File: config.mk
export PLATFORM = ihp-sg13g2
export DESIGN_NAME = adma_dm_axi_ar
export DESIGN_NICKNAME = d
export VERILOG_FILES = /design/src/rtl/adma_dm_axi_ar.sv
export SDC_FILE = /design/constraint.sdc
export NUM_CORES = 1
export LEC_CHECK = 0
export BUFFER_PORTS_ARGS = -buffer_cell sg13g2_buf_1
export CORE_AREA = 25 25 174 177
export CTS_BUF_LIST = sg13g2_buf_16
export CTS_CLUSTER_SIZE = 7
export DETAILED_ROUTE_END_ITERATION = 10
export DIE_AREA = 0 0 199 202
export GPL_ROUTABILITY_DRIVEN = 0
export PLACE_DENSITY_LB_ADDON = 0.3
export SLEW_MARGIN = 10
export SYNTH_ARGS = -nofsm -noshare
export SYNTH_HDL_FRONTEND = slang
export SYNTH_SLANG_ARGS = --single-unit
File: constraint.sdc
create_clock -name clk -period 5.3 [get_ports clk]
set_clock_uncertainty 0.1 [all_clocks]
set_input_delay 0.53 -clock clk [delete_from_list [all_inputs] [get_ports clk]]
set_output_delay 0.53 -clock clk [all_outputs]
set_load 0.01 [all_outputs]
File: src/rtl/adma_dm_axi_ar.sv
// Read-address issue stage of the DMA data mover: splits one source-read command into
// 4KB-safe AXI INCR bursts and mirrors each burst's record to the R-channel handler.
module adma_dm_axi_ar #(
    parameter int unsigned DMA_CHN_NUM    = 4,
    parameter int unsigned MST_ID_W       = 5,
    parameter int unsigned ADDR_W         = 32,
    parameter int unsigned ATX_LEN_W      = 8,
    parameter int unsigned ATX_SIZE_W     = 3,
    parameter int unsigned ATX_SRC_DATA_W = 256,
    parameter int unsigned ATX_MAX_BEATS  = 256,
    parameter int unsigned CMD_BEATS_W    = 16,
    localparam int unsigned DMA_CHN_NUM_W = (DMA_CHN_NUM > 1) ? $clog2(DMA_CHN_NUM) : 1
) (
    input  logic                     clk,
    input  logic                     rst,
    input  logic [DMA_CHN_NUM_W-1:0] cmd_chn_id,
    input  logic [ADDR_W-1:0]        cmd_addr,
    input  logic [CMD_BEATS_W-1:0]   cmd_beats,
    input  logic                     cmd_vld,
    output logic                     cmd_rdy,
    output logic                     cmd_done,
    input  logic [MST_ID_W-1:0]      atx_id [0:DMA_CHN_NUM-1],
    output logic [DMA_CHN_NUM_W-1:0] atx_chn_id,
    output logic [MST_ID_W-1:0]      atx_arid,
    output logic [ATX_LEN_W-1:0]     atx_arlen,
    output logic                     atx_vld,
    input  logic                     atx_rdy,
    output logic [MST_ID_W-1:0]      m_arid_o,
    output logic [ADDR_W-1:0]        m_araddr_o,
    output logic [ATX_LEN_W-1:0]     m_arlen_o,
    output logic [ATX_SIZE_W-1:0]    m_arsize_o,
    output logic [1:0]               m_arburst_o,
    output logic                     m_arvalid_o,
    input  logic                     m_arready_i
);

    localparam int unsigned BEAT_BYTES = ATX_SRC_DATA_W / 8;
    localparam int unsigned BEAT_SHIFT = $clog2(BEAT_BYTES);
    // Comparison width wide enough for rem_beats, the burst cap and the 4KB beat count.
    localparam int unsigned CW0 = (CMD_BEATS_W + 1 > 13) ? CMD_BEATS_W + 1 : 13;
    localparam int unsigned CW  = (CW0 > ATX_LEN_W + 1) ? CW0 : ATX_LEN_W + 1;
    localparam logic [ADDR_W-1:0] ALIGN_MASK = ~ADDR_W'(BEAT_BYTES - 1);

    typedef enum logic [1:0] {StIdle, StCalc, StIssue} state_e;

    state_e                   state_q, state_d;
    logic [ADDR_W-1:0]        cur_addr_q, cur_addr_d;
    logic [CMD_BEATS_W-1:0]   rem_beats_q, rem_beats_d;
    logic [DMA_CHN_NUM_W-1:0] chn_q, chn_d;
    logic [ATX_LEN_W-1:0]     burst_len_q, burst_len_d;
    logic                     ar_done_q, ar_done_d;
    logic                     atx_done_q, atx_done_d;

    logic [12:0]            off_4k;
    logic [CW-1:0]          b4k, rem_ext, max_ext, beats;
    logic [ATX_LEN_W:0]     burst_beats;
    logic [CMD_BEATS_W-1:0] rem_next;
    logic                   ar_fin, atx_fin;

    // On an exact 4KB boundary the offset is 0, so this yields a full page.
    assign off_4k      = 13'h1000 - {1'b0, cur_addr_q[11:0]};
    assign b4k         = CW'(off_4k >> BEAT_SHIFT);
    assign rem_ext     = CW'(rem_beats_q);
    assign max_ext     = CW'(ATX_MAX_BEATS);
    assign burst_beats = {1'b0, burst_len_q} + (ATX_LEN_W + 1)'(1);
    assign rem_next    = rem_beats_q - CMD_BEATS_W'(burst_beats);

    always_comb begin
        beats = rem_ext;
        if (max_ext < beats) beats = max_ext;
        if (b4k < beats) beats = b4k;
    end

    assign m_arsize_o  = ATX_SIZE_W'(BEAT_SHIFT);
    assign m_arburst_o = 2'b01;

    always_ff @(posedge clk or posedge rst) begin
        if (rst) begin
            state_q     <= StIdle;
            cur_addr_q  <= '0;
            rem_beats_q <= '0;
            chn_q       <= '0;
            burst_len_q <= '0;
            ar_done_q   <= 1'b0;
            atx_done_q  <= 1'b0;
        end else begin
            state_q     <= state_d;
            cur_addr_q  <= cur_addr_d;
            rem_beats_q <= rem_beats_d;
            chn_q       <= chn_d;
            burst_len_q <= burst_len_d;
            ar_done_q   <= ar_done_d;
            atx_done_q  <= atx_done_d;
        end
    end

    always_comb begin
        state_d     = state_q;
        cur_addr_d  = cur_addr_q;
        rem_beats_d = rem_beats_q;
        chn_d       = chn_q;
        burst_len_d = burst_len_q;
        ar_done_d   = ar_done_q;
        atx_done_d  = atx_done_q;
        cmd_rdy     = 1'b0;
        cmd_done    = 1'b0;
        atx_vld     = 1'b0;
        m_arvalid_o = 1'b0;
        atx_chn_id  = '0;
        atx_arid    = '0;
        atx_arlen   = '0;
        m_arid_o    = '0;
        m_araddr_o  = '0;
        m_arlen_o   = '0;
        ar_fin      = 1'b0;
        atx_fin     = 1'b0;

        case (state_q)
            StIdle: begin
                cmd_rdy = 1'b1;
                if (cmd_vld) begin
                    chn_d       = cmd_chn_id;
                    cur_addr_d  = cmd_addr & ALIGN_MASK;
                    rem_beats_d = cmd_beats;
                    state_d     = StCalc;
                end
            end
            StCalc: begin
                burst_len_d = ATX_LEN_W'(beats - CW'(1));
                ar_done_d   = 1'b0;
                atx_done_d  = 1'b0;
                state_d     = StIssue;
            end
            StIssue: begin
                m_arvalid_o = ~ar_done_q;
                atx_vld     = ~atx_done_q;
                m_arid_o    = atx_id[chn_q];
                m_araddr_o  = cur_addr_q;
                m_arlen_o   = burst_len_q;
                atx_chn_id  = chn_q;
                atx_arid    = atx_id[chn_q];
                atx_arlen   = burst_len_q;
                ar_fin      = ar_done_q | m_arready_i;
                atx_fin     = atx_done_q | atx_rdy;
                ar_done_d   = ar_fin;
                atx_done_d  = atx_fin;
                // Advance only once both the AR and the record side have handshaken.
                if (ar_fin && atx_fin) begin
                    cur_addr_d  = cur_addr_q + (ADDR_W'(burst_beats) << BEAT_SHIFT);
                    rem_beats_d = rem_next;
                    if (rem_next == '0) begin
                        cmd_done = 1'b1;
                        state_d  = StIdle;
                    end else begin
                        state_d  = StCalc;
                    end
                end
            end
            default: state_d = StIdle;
        endcase
    end

endmodule

==> impl_metrics.ini, run 1 <==
[clock_tree]
cts_setup_buffers = 0
cts_sinks = 57
clock_path_buffers = 2
cts_hold_buf = 0
clkTransAtPathRegs_ps = 20
root_buffer = buf_16
htreeDepth = 4
cts_resized = 0
cts_inserted_buffers = 17
cts_tree = done
clk_latency_ps = 210

[timing]
fin_setup_tns_ps = 0
timing.final.ws_setup_ps = 2180
timing.final.crit_share_pct = 58.9
period_minus_slack_ps = 3120
worst_pin_slew_ps = 445
drv_fanout = 1
setup_viol = 0
report.final.slew_viol_count = 0
fmax_mhz = 320
hold_viol_final = 0
relSlewSlack_pct = 82.2
rsz0062_at_grt = no

[logic_synthesis]
ys_warn_count = 1
yosysUniqueCellTypes = 40
synth-seq-cells = 57
ys_seq_area_share_pct = 28.5
synthCells = 755
avgSynthCellArea_um2 = 13.0
synth_area_mm2 = 0.00979

[drt]
wl_per_cell_um = 26.7
wl_um = 23800
drc_errors = 0
dr_wl_metal3_um = 11400
metal2Wirelength_um = 11800
top_layer = Metal4
vias = 5515
drt_pass1_iterations = 4
antenna_left = 0
vias_per_cell = 6.20
drt_iter0_drc = 392
dr_wl_metal4_um = 606

[floorplanning]
core_mm2 = 0.0219
dieArea_mm2 = 0.0402
fp.dieH_um = 202
tap_cells = 0
initial_core_util_pct = 44.8
fp-row-count = 39
die_w_um = 199
ioPinCount = 144

[critical_path]
path_cells = buf_1 -> inv_1 -> a221oi_1 -> o21ai_1 -> a221oi_1 -> o21ai_1 -> nand3_1 -> nand4_1 -> a21oi_1 -> nor4_2 -> and2_1 -> buf_1
worstSetupPathType = flip-flop to primary output
cp_top_family = compound AO/OA/AOI/OAI gates
end_kind = primary output
cp_slowest_stage_delay_ps = 380
cp.arrival_ps = 2490
startpoint_type = flip-flop
slowest_stage = nand4_1
worst-path-buf-inv = 3
worstPathRequired_ps = 4670
critPathMaxFanout = 8

[placed_design]
numPortBuffers = 128
pre_cts_ws_ps = 2400
dp_hpwl_um = 19500

[grt]
grt_max_degree = 17
grt_use_total_pct = 7.96
grt_overflow = 0
grt_pass1_vias = 5535
grt_pass1_wl_um = 37000
grt_antenna_before_repair = 0

[status]
run_status = finished with violations
violations = fanout limit

[power_and_ir_drop]
leakagePower_uw = 0.731
peakVddDrop_uv = 8090
powerDensity_mw_per_mm2 = 288

[hold_path]
hold_class = flip-flop to flip-flop

[cells_and_area]
area_growth_pct = 12.0
antennaDiodeCount = 0
drive_above_1_share_pct = 3.71
nets = 959

[flow_run]
maxCapViolCount = 0
-- sequential cells by signal, indices dropped and copies added (netlist names) --
name         cells
cur_addr_q      27
rem_beats_q     16
burst_len_q      8
chn_q            2
state_q          2
ar_done_q        1
atx_done_q       1
-- layout make-up --
cell class                      instances  area (um^2)
Clock inverter                          7         38.1
Fill cell                            1353        10900
Tie cell                               10         72.6
Timing Repair Buffer                  192         1390
Inverter                               44          250
Multi-Input combinational cell        562         5640
Sequential cell                        57         2790
Clock buffer                           17          771
-- cells in the mapped netlist (all sizes together) --
cell	count	area (um^2)
buf	90	1090
o21ai	90	816
nor2	85	621
dfrbpq	57	2790
nand2	52	377
inv	44	250
a21oi	39	359
and2	39	354
nor3	31	281
a22oi	28	304
nand2b	23	209
nand3	23	209
a221oi	20	290
nor4	20	261
xnor2	17	247
nor2b	13	122
or2	13	120
mux2	12	218
nand4	12	131
and3	10	127
a21o	8	102
nand3b	6	76.2
mux4	5	191
xor2	5	72.6
and4	4	58.1
or3	4	54.4
or4	3	43.5
tiehi	1	7.26
tielo	1	7.26
-- cells in the final DEF (no fill, tap or decap), drive strengths merged, types with 28 or more instances in the layout --
| cell | netlist | layout |
|---|---|---|
| and2 | 39 | 39 |
| nor2 | 85 | 85 |
| buf | 90 | 209 |
| dfrbpq | 57 | 57 |
| nand2 | 52 | 52 |
| o21ai | 90 | 90 |
| a21oi | 39 | 39 |
| inv | 44 | 51 |
| a22oi | 28 | 28 |
| nor3 | 31 | 31 |
-- per-stage QoR --
step | hold WS (ps) | total power (uW) | cell area (um^2) | util, % | std cells
2_1_floorplan | 161 | 2280 | 9850 | - | 763
3_3_place_gp | 184 | 2510 | 10200 | 46.4 | 865
3_5_place_dp | 182 | 2510 | 10200 | 46.4 | 865
4_1_cts | 190 | 3170 | 11000 | 50.1 | 889
5_1_grt | 205 | 3400 | 11000 | 50.1 | 889
6_report | 188 | 3160 | 11000 | 50.1 | 889
-- path summary, 6_finish.rpt --
kind | from | end | slack (ps) | cells after the start
worst max-delay path | rem_beats_q[1] | cmd_done | 2180 | 12
worst min-delay path | cur_addr_q[27] | cur_addr_q[27] | 190 | 2
worst max register to register | burst_len_q[1] | cur_addr_q[23] | 2660 | 12
worst min register to register | cur_addr_q[27] | cur_addr_q[27] | 190 | 2
max in group asynchronous | rst | rem_beats_q[7] | 3780 | 5
min in group asynchronous | rst | chn_q[1] | 490 | 2
-- cell families after synthesis --
family / synth area share, %
XOR/XNOR: 3.26
other: 0.148
buffers and inverters: 13.7
flip-flops: 28.5
AO/OA/AOI/OAI: 19.1
AND/OR/NAND/NOR: 31.1
multiplexers: 4.17
-- where the power goes --
part,internal [uW],switching [uW]
sequential,873,175
combinational,583,890
clock,465,173
total,1920,1240
-- layer usage --
layer	track usage (%)	up-vias
Metal5	0	-
Metal3	13.6	115
Metal1	-	2899
Metal4	0	0
Metal2	18.7	2501
-- tightest hold or removal path, delay by kind of cell (launching register included) --
family / cells / cell delay (ps)
flops: 1 / 170
compound gates: 2 / 80
(Power assumes the default switching activity.)
==> run 2: changes to the inputs <==
==> constraint.sdc (replaced) <==
create_clock -name clk -period 3 [get_ports clk]
set_clock_uncertainty 0.1 [all_clocks]
set_input_delay 0.3 -clock clk [delete_from_list [all_inputs] [get_ports clk]]
set_output_delay 0.3 -clock clk [all_outputs]
set_load 0.01 [all_outputs]
==> impl_metrics.ini, run 2 (synthesis gave the netlist of run 1 again) <==
[clock_tree]
cts_hold_buf = 0
clock_path_buffers = 2
cts_resized = 0
cts_setup_buffers = 0
cts_inserted_buffers = 17
htreeDepth = 4
clkTransAtPathRegs_ps = 20
cts_tree = done
root_buffer = buf_16
cts_sinks = 57
clk_latency_ps = 210

[floorplanning]
ioPinCount = 144
initial_core_util_pct = 44.8
die_w_um = 199
tap_cells = 0
dieArea_mm2 = 0.0402
fp-row-count = 39
core_mm2 = 0.0219
fp.dieH_um = 202

[timing]
timing.final.ws_setup_ps = 307
fin_setup_tns_ps = 0
rsz0062_at_grt = no
setup_viol = 0
timing.final.crit_share_pct = 89.8
worst_pin_slew_ps = 454
report.final.slew_viol_count = 0
hold_viol_final = 0
relSlewSlack_pct = 81.9
drv_fanout = 1
period_minus_slack_ps = 2690
fmax_mhz = 371

[power_and_ir_drop]
powerDensity_mw_per_mm2 = 510
peakVddDrop_uv = 6090
leakagePower_uw = 0.730

[flow_run]
maxCapViolCount = 0

[critical_path]
cp_top_family = simple AND/OR/NAND/NOR gates
worstSetupPathType = flip-flop to primary output
slowest_stage = o21ai_1
worstPathRequired_ps = 2600
reg2regPathDepth = 11
cp_slowest_stage_delay_ps = 250
path_cells = buf_1 -> nand2b_1 -> o21ai_1 -> o21ai_1 -> a221oi_1 -> or4_1 -> o21ai_1 -> nand4_1 -> and3_1 -> nor3_1 -> and2_1 -> buf_1
cp_num_cells = 12
critPathMaxFanout = 7
r2r_end = cur_addr_q[23]
cp.arrival_ps = 2290
cpMostUsedCell = o21ai_1
worst-path-buf-inv = 2
end_kind = primary output
startpoint_type = flip-flop
rrSetupSlack_ps = 500
worstReg2RegStart = burst_len_q[1]

[status]
run_status = finished with violations
violations = fanout limit

[placed_design]
numPortBuffers = 128
dp_hpwl_um = 19900
pre_cts_ws_ps = 484
dp.cells = 869

[grt]
grt_antenna_before_repair = 0
grt_use_total_pct = 8.18
grt_pass1_vias = 5694
grt_overflow = 0
grt_max_degree = 17
grt_pass1_wl_um = 37900

[hold_path]
hp-start = cmd_addr[25]
hold_depth = 3
min_to = cur_addr_q[25]
hold_class = primary input to flip-flop

[cells_and_area]
area_growth_pct = 12.3
final_cells = 893
layout_common_cells = buf_1, o21ai_1, nor2_1
antennaDiodeCount = 0
final_common_cell = buf_1
largest_register_ffs = 27
largest-register = cur_addr_q
nets = 963
reg_top3 = cur_addr_q (27), rem_beats_q (16), burst_len_q (8)
drive_above_1_share_pct = 3.81

[drt]
vias = 5535
wl_per_cell_um = 27.2
drt_pass1_iterations = 4
drc_errors = 0
vias_per_cell = 6.20
drt_iter0_drc = 337
wl_um = 24300
antenna_left = 0
## run 2: worst max-delay path by stage
stage,from,to,slack (ps)
2_1_floorplan,burst_len_q[0],cmd_done,980
3_3_place_gp,burst_len_q[1],cur_addr_q[23],540
3_5_place_dp,burst_len_q[1],cur_addr_q[23],480
4_1_cts,burst_len_q[1],cmd_done,310
5_1_grt,burst_len_q[1],cmd_done,70
6_report,burst_len_q[1],cmd_done,310
## run 2: metal layers
layer,global-route usage [%],vias to the layer above,wire [um]
Metal5,0,-,0
Metal4,0.0648,0,673
Metal3,13.6,131,11500
Metal2,19.6,2498,12100
Metal1,-,2906,-
## run 2: layout make-up
class	count	area (um^2)
Inverter	44	250
Timing Repair Buffer	196	1420
Clock inverter	7	38.1
Tie cell	10	72.6
Multi-Input combinational cell	562	5640
Clock buffer	17	771
Fill cell	1334	10900
Sequential cell	57	2790
## run 2: power by group
group | switching, uW | internal, uW
clock | 308 | 822
sequential | 315 | 1540
combinational | 1580 | 1040
total | 2200 | 3400
## run 2: worst reg2reg max path: stages, from the launching register on
cell,delay (ps)
dfrbpq_1,240
buf_1,180
o21ai_1,110
a221oi_1,240
nor3_1,100
o21ai_1,170
a21oi_2,170
a21oi_1,220
o21ai_1,300
nor3_1,310
a21o_1,180
a22oi_1,60
## run 2: metrics by stage
step	total power, uW	hold WS [ps]	instance area (um^2)	util (%)
finish	5610	166	11000	50.3
global route	6040	162	11000	50.3
CTS	5620	140	11000	50.3
detailed placement	4470	180	10200	46.6
global placement	4440	178	10200	46.6
floorplan	4030	161	9850	-
==> run 3: changes to the inputs <==
==> constraint.sdc (replaced) <==
create_clock -name clk -period 2.75 [get_ports clk]
set_clock_uncertainty 0.1 [all_clocks]
set_input_delay 0.275 -clock clk [delete_from_list [all_inputs] [get_ports clk]]
set_output_delay 0.275 -clock clk [all_outputs]
set_load 0.01 [all_outputs]
==> impl_metrics.ini, run 3 (synthesis gave the netlist of run 1 again) <==
[status]
run_status = finished with violations
violations = fanout limit

[hold_path]
hp-start = cmd_addr[24]
hold_class = primary input to flip-flop
hold_depth = 3
min_to = cur_addr_q[24]

[power_and_ir_drop]
peakVddDrop_uv = 15100
leakagePower_uw = 0.727
power_frac_clock_pct = 20.1
p_int_uw = 3750
p_switching_uw = 2410
pwr-share-seq_pct = 32.9
powerDensity_mw_per_mm2 = 558
p_sw_share_pct = 39.2
p_comb_share_pct = 47.0

[cells_and_area]
layout_common_cells = buf_1, o21ai_1, nor2_1
antennaDiodeCount = 0
final_cells = 899
fillCellCount = 1338
largest_register_ffs = 27
reg_top3 = cur_addr_q (27), rem_beats_q (16), burst_len_q (8)
drive_above_1_share_pct = 4.56
nets = 969
largest-register = cur_addr_q
area_growth_pct = 12.9
fin_util_pct = 50.6
final_common_cell = buf_1

[placed_design]
dp_hpwl_um = 20200
pre_cts_ws_ps = 351
numPortBuffers = 128
dp.cells = 869

[drt]
wl_per_cell_um = 27.2
antenna_left = 0
drt_iter0_drc = 321
drt_pass1_iterations = 4
vias_per_cell = 6.21
vias = 5579
wl_um = 24500
drc_errors = 0

[timing]
hold_viol_final = 0
worst_pin_slew_ps = 381
fin_setup_tns_ps = 0
setup_viol = 0
hold_ws_ps = 145
report.final.slew_viol_count = 0
rsz0062_at_grt = no
relSlewSlack_pct = 84.8
drv_fanout = 1
timing.final.ws_setup_ps = 206
period_minus_slack_ps = 2540
fmax_mhz = 393
timing.final.crit_share_pct = 92.5

[critical_path]
rrSetupSlack_ps = 440
worstPathRequired_ps = 2380
reg2regPathDepth = 12
startpoint_type = flip-flop
worstSetupPathType = flip-flop to primary output
critPathMaxFanout = 8
worstReg2RegStart = burst_len_q[0]
r2r_end = cur_addr_q[22]
cp.arrival_ps = 2170
end_kind = primary output

[floorplanning]
core_mm2 = 0.0219
initial_core_util_pct = 44.8
tap_cells = 0
fp.dieH_um = 202
dieArea_mm2 = 0.0402
ioPinCount = 144
fp-row-count = 39
die_w_um = 199

[clock_tree]
clock_path_buffers = 2
htreeDepth = 4
root_buffer = buf_16
cts_tree = done
cts_hold_buf = 0
clk_latency_ps = 220
cts_inserted_buffers = 17
clkTransAtPathRegs_ps = 20
cts_sinks = 57

[grt]
grt_use_total_pct = 8.13
grt_pass1_vias = 5727
grt_antenna_before_repair = 0
grt_overflow = 0
grt_max_degree = 17
grt_pass1_wl_um = 37800

[flow_run]
maxCapViolCount = 0
-- run 3: repair_timing --
item                                    4_1_cts  5_1_grt
resized for setup                             0        5
endpoints found under the setup margin        0        1
setup buffers                                 0        6
-- run 3: layer usage --
layer / GRT usage, % / routed length, um / vias to the layer above
Metal4: 0.0324 / 522 / 3
Metal3: 14.0 / 11900 / 119
Metal5: 0 / 16 / -
Metal1: - / - / 2921
Metal2: 18.9 / 12000 / 2536
-- run 3: worst max path at each step --
| stage | start | end | slack (ps) | depth (start not counted) |
|---|---|---|---|---|
| after floorplan | burst_len_q[0] | cmd_done | 750 | 12 |
| after global placement | rem_beats_q[2] | cmd_done | 370 | 11 |
| after detailed placement | rem_beats_q[2] | cmd_done | 350 | 11 |
| after CTS | rem_beats_q[2] | cmd_done | 90 | 11 |
| after global routing | rem_beats_q[1] | cmd_done | 40 | 14 |
| final | burst_len_q[2] | cmd_done | 210 | 12 |
-- run 3: critical path, cell delays in order, from the launching register on --
cell,delay [ps]
dfrbpq_1,270
or2_1,120
a221oi_1,70
buf_2,110
o21ai_1,210
a221oi_1,180
or4_1,250
o21ai_1,150
nand4_1,140
and3_1,120
nor3_1,90
and2_1,140
buf_1,100
-- run 3: power groups by stage --
stage          sequential (uW)  combinational (uW)  clock [uW]
4_1_cts                   2020                2850        1250
2_1_floorplan             1830                2570           0
6_report                  2030                2900        1240
3_3_place_gp              2030                2820           0
3_5_place_dp              2030                2840           0
5_1_grt                   2080                3250        1290
-- run 3: stage by stage --
step	area, um^2	power, uW
floorplan	9850	4390
detailed placement	10200	4860
CTS	11000	6130
global route	11100	6620
global placement	10200	4850
finish	11100	6160
-- run 3: final cells by class --
cell class	count	area, um^2	share of cell area [%]
clock inverter	7	38.1	0.345
tie	10	72.6	0.657
clock buffer	17	771	6.98
sequential	57	2790	25.3
multi-input combinational	562	5640	51.1
inverter	44	252	2.28
timing repair buffer	202	1480	13.4
